==> src/rtl/bin_to_bcd_seq_pkg.sv <==
// Shared constants and state encoding for the iterative binary-to-BCD converter.
package bin_to_bcd_seq_pkg;

  localparam int         BCD_DIGIT_W = 4;
  localparam logic [3:0] ADD3_THRESH = 4'd5;
  localparam logic [3:0] ADD3_VAL    = 4'd3;

  typedef enum logic {
    ST_IDLE  = 1'b0,
    ST_SHIFT = 1'b1
  } state_t;

endpackage

==> src/rtl/bin_to_bcd_seq_bcd_add3.sv <==
// Per-digit correction applied before each shift: digits of 5 or more get +3
// so that the following shift carries cleanly into the next decade.
module bcd_add3
  import bin_to_bcd_seq_pkg::*;
(
  input  logic [BCD_DIGIT_W-1:0] d,
  output logic [BCD_DIGIT_W-1:0] q
);

  assign q = (d >= ADD3_THRESH) ? d + ADD3_VAL : d;

endmodule

==> src/rtl/bin_to_bcd_seq.sv <==
// Shift-and-add-3 converter: one bit per clock, BIN_W clocks per conversion,
// result and overflow held until the next completed conversion.
module bin_to_bcd_seq
  import bin_to_bcd_seq_pkg::*;
#(
  parameter int BIN_W  = 10,
  parameter int DIGITS = 4
) (
  input  logic                          clk,
  input  logic                          rst,
  input  logic                          start,
  input  logic [BIN_W-1:0]              bin_in,
  output logic                          busy,
  output logic                          done,
  output logic [BCD_DIGIT_W*DIGITS-1:0] bcd_out,
  output logic                          overflow
);

  localparam int WORK_W = BCD_DIGIT_W * DIGITS;
  localparam int CNT_W  = $clog2(BIN_W + 1);

  state_t             state;
  logic [BIN_W-1:0]   bin_reg;
  logic [WORK_W-1:0]  work;
  logic [WORK_W-1:0]  work_adj;
  logic [WORK_W-1:0]  work_next;
  logic               carry_out;
  logic               ovf_sticky;
  logic [CNT_W-1:0]   cnt;

  for (genvar i = 0; i < DIGITS; i++) begin : g_digit
    bcd_add3 u_add3 (
      .d (work[BCD_DIGIT_W*i +: BCD_DIGIT_W]),
      .q (work_adj[BCD_DIGIT_W*i +: BCD_DIGIT_W])
    );
  end

  // Bits pushed out of the top digit are dropped; the sticky bit records them.
  assign {carry_out, work_next} = {work_adj, bin_reg[BIN_W-1]};

  always_ff @(posedge clk) begin
    if (rst) begin
      state      <= ST_IDLE;
      busy       <= 1'b0;
      done       <= 1'b0;
      bcd_out    <= '0;
      overflow   <= 1'b0;
      cnt        <= '0;
      bin_reg    <= '0;
      work       <= '0;
      ovf_sticky <= 1'b0;
    end else begin
      done <= 1'b0;
      case (state)
        ST_IDLE: begin
          if (start) begin
            bin_reg    <= bin_in;
            work       <= '0;
            ovf_sticky <= 1'b0;
            cnt        <= CNT_W'(BIN_W);
            busy       <= 1'b1;
            state      <= ST_SHIFT;
          end
        end
        ST_SHIFT: begin
          work       <= work_next;
          bin_reg    <= bin_reg << 1;
          ovf_sticky <= ovf_sticky | carry_out;
          cnt        <= cnt - 1'b1;
          if (cnt == CNT_W'(1)) begin
            bcd_out  <= work_next;
            overflow <= ovf_sticky | carry_out;
            done     <= 1'b1;
            busy     <= 1'b0;
            state    <= ST_IDLE;
          end
        end
        default: state <= ST_IDLE;
      endcase
    end
  end

endmodule

==> config.mk <==
export PLATFORM = ihp-sg13g2
export DESIGN_NAME = bin_to_bcd_seq
export DESIGN_NICKNAME = d
export VERILOG_FILES = /design/src/rtl/bin_to_bcd_seq_pkg.sv /design/src/rtl/bin_to_bcd_seq_bcd_add3.sv /design/src/rtl/bin_to_bcd_seq.sv
export SDC_FILE = /design/constraint.sdc
export NUM_CORES = 1
export LEC_CHECK = 0
export ABC_AREA = 1
export BUFFER_PORTS_ARGS = -buffer_cell sg13g2_buf_2
export CAP_MARGIN = 20
export CORE_MARGIN = 24
export CORE_UTILIZATION = 40
export CTS_BUF_LIST = sg13g2_buf_16
export DETAILED_ROUTE_END_ITERATION = 8
export PLACE_DENSITY = 0.57
export SKIP_CTS_REPAIR_TIMING = 1
export SLEW_MARGIN = 20
export SYNTH_ARGS = -nofsm -noshare
export SYNTH_HDL_FRONTEND = slang
export SYNTH_SLANG_ARGS = --single-unit
==> constraint.sdc <==
create_clock -name clk -period 2 [get_ports clk]
set_input_delay 0.2 -clock clk [delete_from_list [all_inputs] [get_ports clk]]
set_output_delay 0.2 -clock clk [all_outputs]
set_load 0.1 [all_outputs]
==> flow_metrics.env, run 1 <==
export IMPL_p_per_area_nw_per_um2=455.0
export IMPL_crit_top_cell="buf_1"
export IMPL_worst_pin_slew_ns=0.2970
export IMPL_syn2layout_area_growth_pct=23.99
export IMPL_io_pins=32
export IMPL_grt_max_degree=9
export IMPL_routed_wl_metal4_um=43
export IMPL_antenna_found_initial=0
export IMPL_clockPowerShare_pct=39.1
export IMPL_worstPathRequired_ns=2.04
export IMPL_fin_tns_setup_ns=0
export IMPL_row_count=27
export IMPL_cts_buffers=9
export IMPL_p_switching_uw=380.1
export IMPL_clockBufferDepth=2
export IMPL_finalHoldViolCount=0
export IMPL_path_clk_slew_ns=0.02
export IMPL_final_cell_mix="nand2_1, dfrbpq_1, tiehi, inv_1, buf_2"
export IMPL_drv_fanout=0
export IMPL_port_buffers=31
export IMPL_slew_headroom_pct=88.16
export IMPL_min_period_ns=1.297
export IMPL_setup_viol=0
export IMPL_rsz0062_at_grt="false"
export IMPL_start_kind="flop"
export IMPL_clkSinkCount=51
export IMPL_post_synth_cell_area_avg_um2=15.86
export IMPL_wl_metal2_um=3984
export IMPL_dp_slack_ns=0.6849
export IMPL_sw_frac_of_total_pct=15.33
export IMPL_cp_num_buf_inv=4
export IMPL_slowest_delay_ns=0.20
export IMPL_p_leak_nw=344.8
export IMPL_synth_mux_area_fraction_pct=0
export IMPL_dieArea_um2=23350
export IMPL_worstSetupPathType="flop to flop"
export IMPL_crit_chain="buf_1 -> nor2_2 -> buf_1 -> buf_1 -> buf_1 -> a22oi_1 -> nor2_1"
export IMPL_dp_cells=362
export IMPL_synth_xor_area_share_pct=2.312
export IMPL_crit_family="buffers and inverters"
export IMPL_critPathMaxFanout=8
export IMPL_die_w_um=152.8
export IMPL_nWellTaps=0
export IMPL_status="completed"
export IMPL_antenna_cells=0
export IMPL_routed_wl_um=7250
export IMPL_r2r_slack_ns=0.70
export IMPL_crit_path_end="work[8]"
export IMPL_firstDrtPassIters=4
export IMPL_synth_distinct_cells=23
export IMPL_critical_path_slowest_cell="buf_1"
export IMPL_core_area_um2=10680
export IMPL_final_common_cell="nand2_1"
export IMPL_synth_flop_cell="dfrbpq_1"
export IMPL_htreeDepth=3
export IMPL_via_count=1880
export IMPL_arrival_ns=1.34
export IMPL_drive_above_1_share_pct=12.50
export IMPL_synth_comb_area_leader="simple AND/OR/NAND/NOR gates"
export IMPL_skew_ns=0.002389
export IMPL_ys_seq_elements=51
export IMPL_final_util_pct=51.02
export IMPL_grt_use_total_pct=4.547
export IMPL_maxCapViolations=0
export IMPL_die_h_um=152.8
export IMPL_clock_latency_ns=0.16
export IMPL_r2r_end="work[8]"
export IMPL_hold_path_class="input port to flop"
export IMPL_setup_slack_ns=0.7028
export IMPL_synth_cells=277
export IMPL_ir_worst_vdd_v=0.007353
export IMPL_postRouteAntennaNets=0
export IMPL_period_share_pct=64.86
export IMPL_synthSimpleGateAreaFrac_pct=19.57
export IMPL_yosysSeqAreaShare_pct=56.86
export IMPL_intPower_mw=2.099
export IMPL_vias_per_cell=5.000
export IMPL_total_power_mw=2.479
export IMPL_crit_path_end_kind="flop"
export IMPL_final_instance_count_excl_fill=376
export IMPL_fmax_mhz=770.9
export IMPL_sequentialPowerShare_pct=57.2
export IMPL_grt_pass1_vias=2021
export IMPL_fin_nets=386
export IMPL_cts_root_buf="buf_16"
export IMPL_start_util_pct=41.15
export IMPL_cts_tree="done"
export IMPL_drt_iter0_markers=116
export IMPL_cp_num_cells=7
export IMPL_timing_rr_start="state"
export IMPL_crit_path_start="state"
export IMPL_grt_pass1_wl_um=12040
export IMPL_synth_compound_area_share_pct=13.08
export IMPL_place_congestion=0.4794
export IMPL_wl_metal3_um=3222
export IMPL_gr_total_overflow=0
export IMPL_netlist_area_um2=4394
export IMPL_yosysWarnings=1
export IMPL_drc=0
export IMPL_combPwrFrac_pct=3.7
export IMPL_dp_hpwl_um=5684
export IMPL_wl_per_cell_um=19.28
export IMPL_maxSlewViolCount=0
export IMPL_reg2regPathDepth=7
-- cell type report --
cell class	instances	area, um^2
clock inverter	5	27.22
fill	655	5231
clock buffer	9	408.2
multi-input combinational	175	1537
sequential	51	2498
timing repair buffer	48	404.6
inverter	37	203.2
tie	51	370.1
-- logic make-up (layout without fill, tap and decap cells) --
family	after synthesis	count (layout)
other cells	1	51
xor+xnor	7	7
flops	51	51
buf+inv	50	99
compound gates	58	58
simple gates	110	110
-- metrics by stage --
step	cell area, um^2	hold slack [ns]
after global placement	5013	0.2875
final	5449	0.1999
after floorplan	4757	0.2779
after global routing	5449	0.1957
after detailed placement	5013	0.2906
after CTS	5449	0.1911
-- power groups by stage --
stage	clock network [mW]	logic, mW	registers [mW]
after floorplan	0	0.0617	1.43
after global placement	0	0.0923	1.43
after detailed placement	0	0.0919	1.43
after CTS	0.991	0.0920	1.42
after global routing	1.03	0.105	1.42
final	0.968	0.0916	1.42
-- worst min-delay path by stage --
| stage | cells after the start | slack (ns) | start | endpoint |
|---|---|---|---|---|
| 2_1_floorplan | 2 | 0.28 | bin_reg[9] | bcd_out[0] |
| 6_report | 2 | 0.20 | rst | bin_reg[2] |
| 3_3_place_gp | 2 | 0.29 | bcd_out[10] | bcd_out[10] |
| 3_5_place_dp | 2 | 0.29 | bcd_out[8] | bcd_out[8] |
| 5_1_grt | 2 | 0.20 | rst | bin_reg[2] |
| 4_1_cts | 2 | 0.19 | rst | bin_reg[2] |
-- cells in the mapped netlist (4+ instances only) --
| cell type | count | area (um^2) |
|---|---|---|
| xnor2_1 | 7 | 101.6 |
| a21oi_1 | 27 | 244.9 |
| nand2_1 | 66 | 479.0 |
| and2_1 | 7 | 63.50 |
| dfrbpq_1 | 51 | 2498 |
| buf_2 | 4 | 36.29 |
| o21ai_1 | 18 | 163.3 |
| a221oi_1 | 7 | 101.6 |
| inv_1 | 36 | 196.0 |
| buf_1 | 5 | 36.29 |
| a22oi_1 | 6 | 65.09 |
| nand3_1 | 5 | 45.36 |
| nor2_1 | 17 | 123.4 |
-- per-layer routing --
metal / vias up / share of wire [%] / GRT usage (%)
Metal1: 1072 / - / -
Metal2: 796 / 55 / 11.40
Metal3: 12 / 44 / 7.245
Metal4: 0 / 0.59 / 0
Metal5: - / 0 / 0
Power figures use the tool's default switching activity.
==> inputs of run 2 (changes only) <==
clock period = 1.2 ns   (was 2 ns; I/O delays follow)
==> run 2 against run 1 <==
  * Die area unchanged
  * Critical path depth down 2
  * Worst setup slack got worse by 0.49 ns
  * Sequential share of layout area down 0.29 points
  * Clock power grew 66%
  * Core utilization rose by 0.32 points
  * Design area rose by 0.63%
  * Total power up 67%
  * Critical path type unchanged
==> flow_metrics.env, run 2 (same netlist as run 1, synthesis figures left out) <==
export IMPL_place_congestion=0.4910
export IMPL_syn2layout_area_growth_pct=24.77
export IMPL_postRouteAntennaNets=0
export IMPL_clockBufferDepth=2
export IMPL_wl_per_cell_um=19.01
export IMPL_cts_root_buf="buf_16"
export IMPL_arrival_ns=1.02
export IMPL_crit_chain="nand4_1 -> nor2_2 -> buf_1 -> nand2_1 -> o21ai_1"
export IMPL_crit_path_end_kind="flop"
export IMPL_dp_slack_ns=0.1925
export IMPL_critPathMaxFanout=8
export IMPL_finalHoldViolCount=0
export IMPL_status="completed"
export IMPL_cts_tree="done"
export IMPL_drive_above_1_share_pct=13.23
export IMPL_nWellTaps=0
export IMPL_design_area_um2=5483
export IMPL_p_leak_nw=347.4
export IMPL_worstPathRequired_ns=1.23
export IMPL_final_util_pct=51.34
export IMPL_routed_wl_metal4_um=33
export IMPL_drt_iter0_markers=77
export IMPL_cts_buffers=9
export IMPL_nFillCells=638
export IMPL_via_count=1895
export IMPL_firstDrtPassIters=4
export IMPL_place_area_um2=5048
export IMPL_drv_fanout=0
export IMPL_reg2regPathDepth=5
export IMPL_fin_nets=388
export IMPL_topRoutingLayerUsed="Metal5"
export IMPL_start_util_pct=41.15
export IMPL_setup_viol=0
export IMPL_gr_total_overflow=0
export IMPL_worstSetupPathType="flop to flop"
export IMPL_slowest_delay_ns=0.24
export IMPL_io_pins=32
export IMPL_period_share_pct=82.24
export IMPL_grt_max_degree=9
export IMPL_worst_pin_slew_ns=0.2726
export IMPL_path_clk_slew_ns=0.02
export IMPL_maxCapViolations=0
export IMPL_maxSlewViolCount=0
export IMPL_rsz0062_at_grt="false"
export IMPL_p_per_area_nw_per_um2=753.5
export IMPL_ir_worst_vdd_v=0.01186
export IMPL_routed_wl_um=7184
export IMPL_start_kind="flop"
export IMPL_fmax_mhz=1013
export IMPL_dieArea_um2=23350
export IMPL_grt_pass1_wl_um=11860
export IMPL_slew_headroom_pct=89.13
export IMPL_antenna_found_initial=0
export IMPL_final_common_cell="nand2_1"
export IMPL_fin_tns_setup_ns=0
export IMPL_grt_pass1_vias=2070
export IMPL_die_w_um=152.8
export IMPL_core_area_um2=10680
export IMPL_skew_ns=0.002299
export IMPL_row_count=27
export IMPL_holdPathStages=2
export IMPL_drc=0
export IMPL_min_period_ns=0.9869
export IMPL_vias_per_cell=5.013
export IMPL_die_h_um=152.8
export IMPL_wl_metal2_um=3773
export IMPL_port_buffers=31
export IMPL_wl_metal3_um=3372
export IMPL_setup_slack_ns=0.2131
export IMPL_critical_path_slowest_cell="dfrbpq_1"
export IMPL_htreeDepth=3
export IMPL_clkSinkCount=51
export IMPL_clock_latency_ns=0.16
export IMPL_grt_use_total_pct=4.412
export IMPL_dp_hpwl_um=5595
export IMPL_antenna_cells=0
export IMPL_final_cell_mix="nand2_1, dfrbpq_1, tiehi, inv_1, buf_2"
export IMPL_hold_path_class="input port to flop"
==> run 2: changes by cell type in the layout (fill, tap and decap cells not counted), sizes merged <==
cell and change:
buf +2
==> run 2: stage by stage <==
| stage | total power [mW] | instances | hold WS (ns) |
|---|---|---|---|
| floorplan | 2.493 | 327 | 0.2423 |
| global placement | 2.541 | 364 | 0.2844 |
| detailed placement | 2.543 | 364 | 0.2883 |
| CTS | 4.165 | 378 | 0.1328 |
| global route | 4.251 | 378 | 0.1333 |
| finish | 4.132 | 378 | 0.1379 |
==> run 2: critical path, delay by kind of cell, from the launching register on <==
| family | cells | cell delay (ns) |
|---|---|---|
| compound gates | 1 | 0.04 |
| buf+inv | 1 | 0.19 |
| simple gates | 3 | 0.38 |
| flops | 1 | 0.24 |
==> run 2: area by class of cell <==
type,instances,area [um^2],share of cell area [%]
clock buffers,9,408.2,7.445
tie cells,51,370.1,6.750
repair buffers,50,439.1,8.008
clock inverters,5,27.22,0.4964
multi-input cells,175,1537,28.03
flip-flops and latches,51,2498,45.57
inverters,37,203.2,3.706
==> run 2: final timing paths <==
check	start	to	slack [ns]
setup reg to reg	state	bcd_out[1]	0.21
hold / removal	rst	cnt[2]	0.14
setup / recovery	state	bcd_out[1]	0.21
hold reg to reg	busy	busy	0.29
==> run 2: per-layer routing <==
layer   vias up  track usage [%]
Metal5        -                0
Metal4        2                0
Metal3       12            7.245
Metal2      802            10.78
Metal1     1079                -
==> run 2: where the power goes <==
| part | internal (mW) | switching (mW) |
|---|---|---|
| clock network | 1.10 | 0.504 |
| registers | 2.35 | 0.0161 |
| logic | 0.0504 | 0.108 |
| total | 3.50 | 0.628 |
==> inputs of run 3 (changes only) <==
PLACE_DENSITY = 0.59   (was 0.57)
clock period = 0.8 ns   (was 1.2 ns; I/O delays follow)
==> run 3 against run 2 <==
  * The flow now finishes with violations (setup timing)
  * Critical endpoint is now bcd_out[5]
  * Largest cell class unchanged
  * Routed wire length is 8.4% higher
  * Clock skew increased by 0.0014 ns
  * Register-to-register slack lost 0.30 ns
  * Core utilization is 6.8 points higher
  * Die area is the same
  * Combinational power up 120%
  * Global-route usage is 0.19 points higher
  * Non-clock buffer count grew 43
  * First-iteration DRC count rose by 1.3%
==> flow_metrics.env, run 3 (same netlist as run 1, synthesis figures left out) <==
export IMPL_status="finished, violations left"
export IMPL_failed_checks="setup timing"
export IMPL_row_count=27
export IMPL_drt_iter0_markers=78
export IMPL_via_count=2021
export IMPL_firstDrtPassIters=4
export IMPL_min_period_ns=0.8903
export IMPL_cts_root_buf="buf_16"
export IMPL_arrival_ns=0.93
export IMPL_grt_pass1_wl_um=12330
export IMPL_drv_fanout=0
export IMPL_final_common_cell="tiehi"
export IMPL_grt_pass1_vias=2086
export IMPL_drc=0
export IMPL_start_kind="flop"
export IMPL_die_h_um=152.8
export IMPL_io_pins=32
export IMPL_htreeDepth=3
export IMPL_critPathMaxFanout=8
export IMPL_finalHoldViolCount=0
export IMPL_final_cell_mix="tiehi, dfrbpq_1, buf_1, nand2_2, buf_2"
export IMPL_cts_tree="done"
export IMPL_slew_headroom_pct=91.20
export IMPL_postRouteAntennaNets=0
export IMPL_drive_above_1_share_pct=33.73
export IMPL_dieArea_um2=23350
export IMPL_fin_nets=431
export IMPL_design_area_um2=6207
export IMPL_grt_max_degree=9
export IMPL_clock_latency_ns=0.16
export IMPL_p_switching_uw=976.1
export IMPL_ir_worst_vdd_v=0.02214
export IMPL_p_per_area_nw_per_um2=1016
export IMPL_period_share_pct=111.3
export IMPL_worstPathRequired_ns=0.83
export IMPL_worst_pin_slew_ns=0.2206
export IMPL_setup_viol=46
export IMPL_combPwrFrac_pct=5.5
export IMPL_path_clk_slew_ns=0.02
export IMPL_start_util_pct=41.15
export IMPL_syn2layout_area_growth_pct=41.25
export IMPL_nWellTaps=0
export IMPL_routed_wl_um=7786
export IMPL_p_leak_nw=315.6
export IMPL_sequentialPowerShare_pct=56.3
export IMPL_port_buffers=31
export IMPL_clockPowerShare_pct=38.2
export IMPL_antenna_cells=0
export IMPL_intPower_mw=5.329
export IMPL_gr_total_overflow=0
export IMPL_crit_path_end_kind="flop"
export IMPL_skew_ns=0.003741
export IMPL_fmax_mhz=1123
export IMPL_die_w_um=152.8
export IMPL_clockBufferDepth=2
export IMPL_place_congestion=0.4823
export IMPL_dp_hpwl_um=5946
export IMPL_worstSetupPathType="flop to flop"
export IMPL_core_area_um2=10680
export IMPL_cts_buffers=9
export IMPL_antenna_found_initial=0
export IMPL_clkSinkCount=51
export IMPL_final_util_pct=58.12
export IMPL_grt_use_total_pct=4.606
export IMPL_setup_slack_ns=-0.09034
export IMPL_maxSlewViolCount=0
export IMPL_rsz0062_at_grt="true"
export IMPL_wl_per_cell_um=18.49
export IMPL_place_area_um2=5365
export IMPL_vias_per_cell=4.800
export IMPL_hold_path_class="input port to flop"
export IMPL_maxCapViolations=0
export IMPL_sw_frac_of_total_pct=15.48
run 3: cell types whose count changed in the layout (fill, tap and decap cells not counted), moves of 14 or more:
cell     delta
nand2_1    -38
nand2_2    +38
a21oi_1    -14
a21oi_2    +14
buf_1      +26
run 3: per-stage QoR:
| stage | setup TNS [ns] | cells | worst slack [ns] | hold WS [ns] | total power [mW] |
|---|---|---|---|---|---|
| floorplan | -0.5097 | 327 | -0.05719 | 0.2023 | 3.749 |
| global placement | -1.619 | 402 | -0.06794 | 0.2746 | 3.844 |
| detailed placement | -2.514 | 402 | -0.1332 | 0.2775 | 3.850 |
| CTS | -3.066 | 416 | -0.1660 | 0.09612 | 6.283 |
| global route | -4.658 | 421 | -0.1449 | 0.1076 | 6.509 |
| finish | -1.828 | 421 | -0.09034 | 0.1083 | 6.306 |
run 3: final timing paths:
| check | cells past startpoint | slack (ns) | to | start |
|---|---|---|---|---|
| hold reg to reg | 2 | 0.28 | busy | busy |
| hold / removal | 2 | 0.11 | work[11] | rst |
| setup reg to reg | 6 | -0.09 | bcd_out[5] | cnt[1] |
| setup / recovery | 6 | -0.09 | bcd_out[5] | cnt[1] |
run 3: worst max-delay path, stage by stage, from the launching register on:
cell and delay, ns:
dfrbpq_2 0.18, nor2_2 0.05, nand4_1 0.14, nor2_2 0.14
buf_4 0.15, nand2_1 0.06, o21ai_1 0.04
run 3: power groups by stage:
| stage | Sequential, mW | Clock (mW) | Combinational (mW) |
|---|---|---|---|
| final | 3.55 | 2.41 | 0.345 |
| after floorplan | 3.59 | 0 | 0.162 |
| after global routing | 3.56 | 2.57 | 0.385 |
| after global placement | 3.57 | 0 | 0.272 |
| after detailed placement | 3.57 | 0 | 0.275 |
| after CTS | 3.55 | 2.46 | 0.277 |
run 3: per-layer routing:
| metal | global-route usage [%] | up-vias | wire, um |
|---|---|---|---|
| Metal4 | 0 | 0 | 67 |
| Metal3 | 6.888 | 16 | 3157 |
| Metal2 | 12.13 | 843 | 4561 |
| Metal1 | - | 1162 | - |
| Metal5 | 0 | - | 0 |
run 3: area by class of cell:
type                            count  area (um^2)
Tie cell                           51        370.1
Inverter                           37        217.7
Clock buffer                        9        408.2
Sequential cell                    51         2509
Multi-Input combinational cell    175         1789
Fill cell                         603         4473
Clock inverter                      5        27.22
Timing Repair Buffer               93        885.4
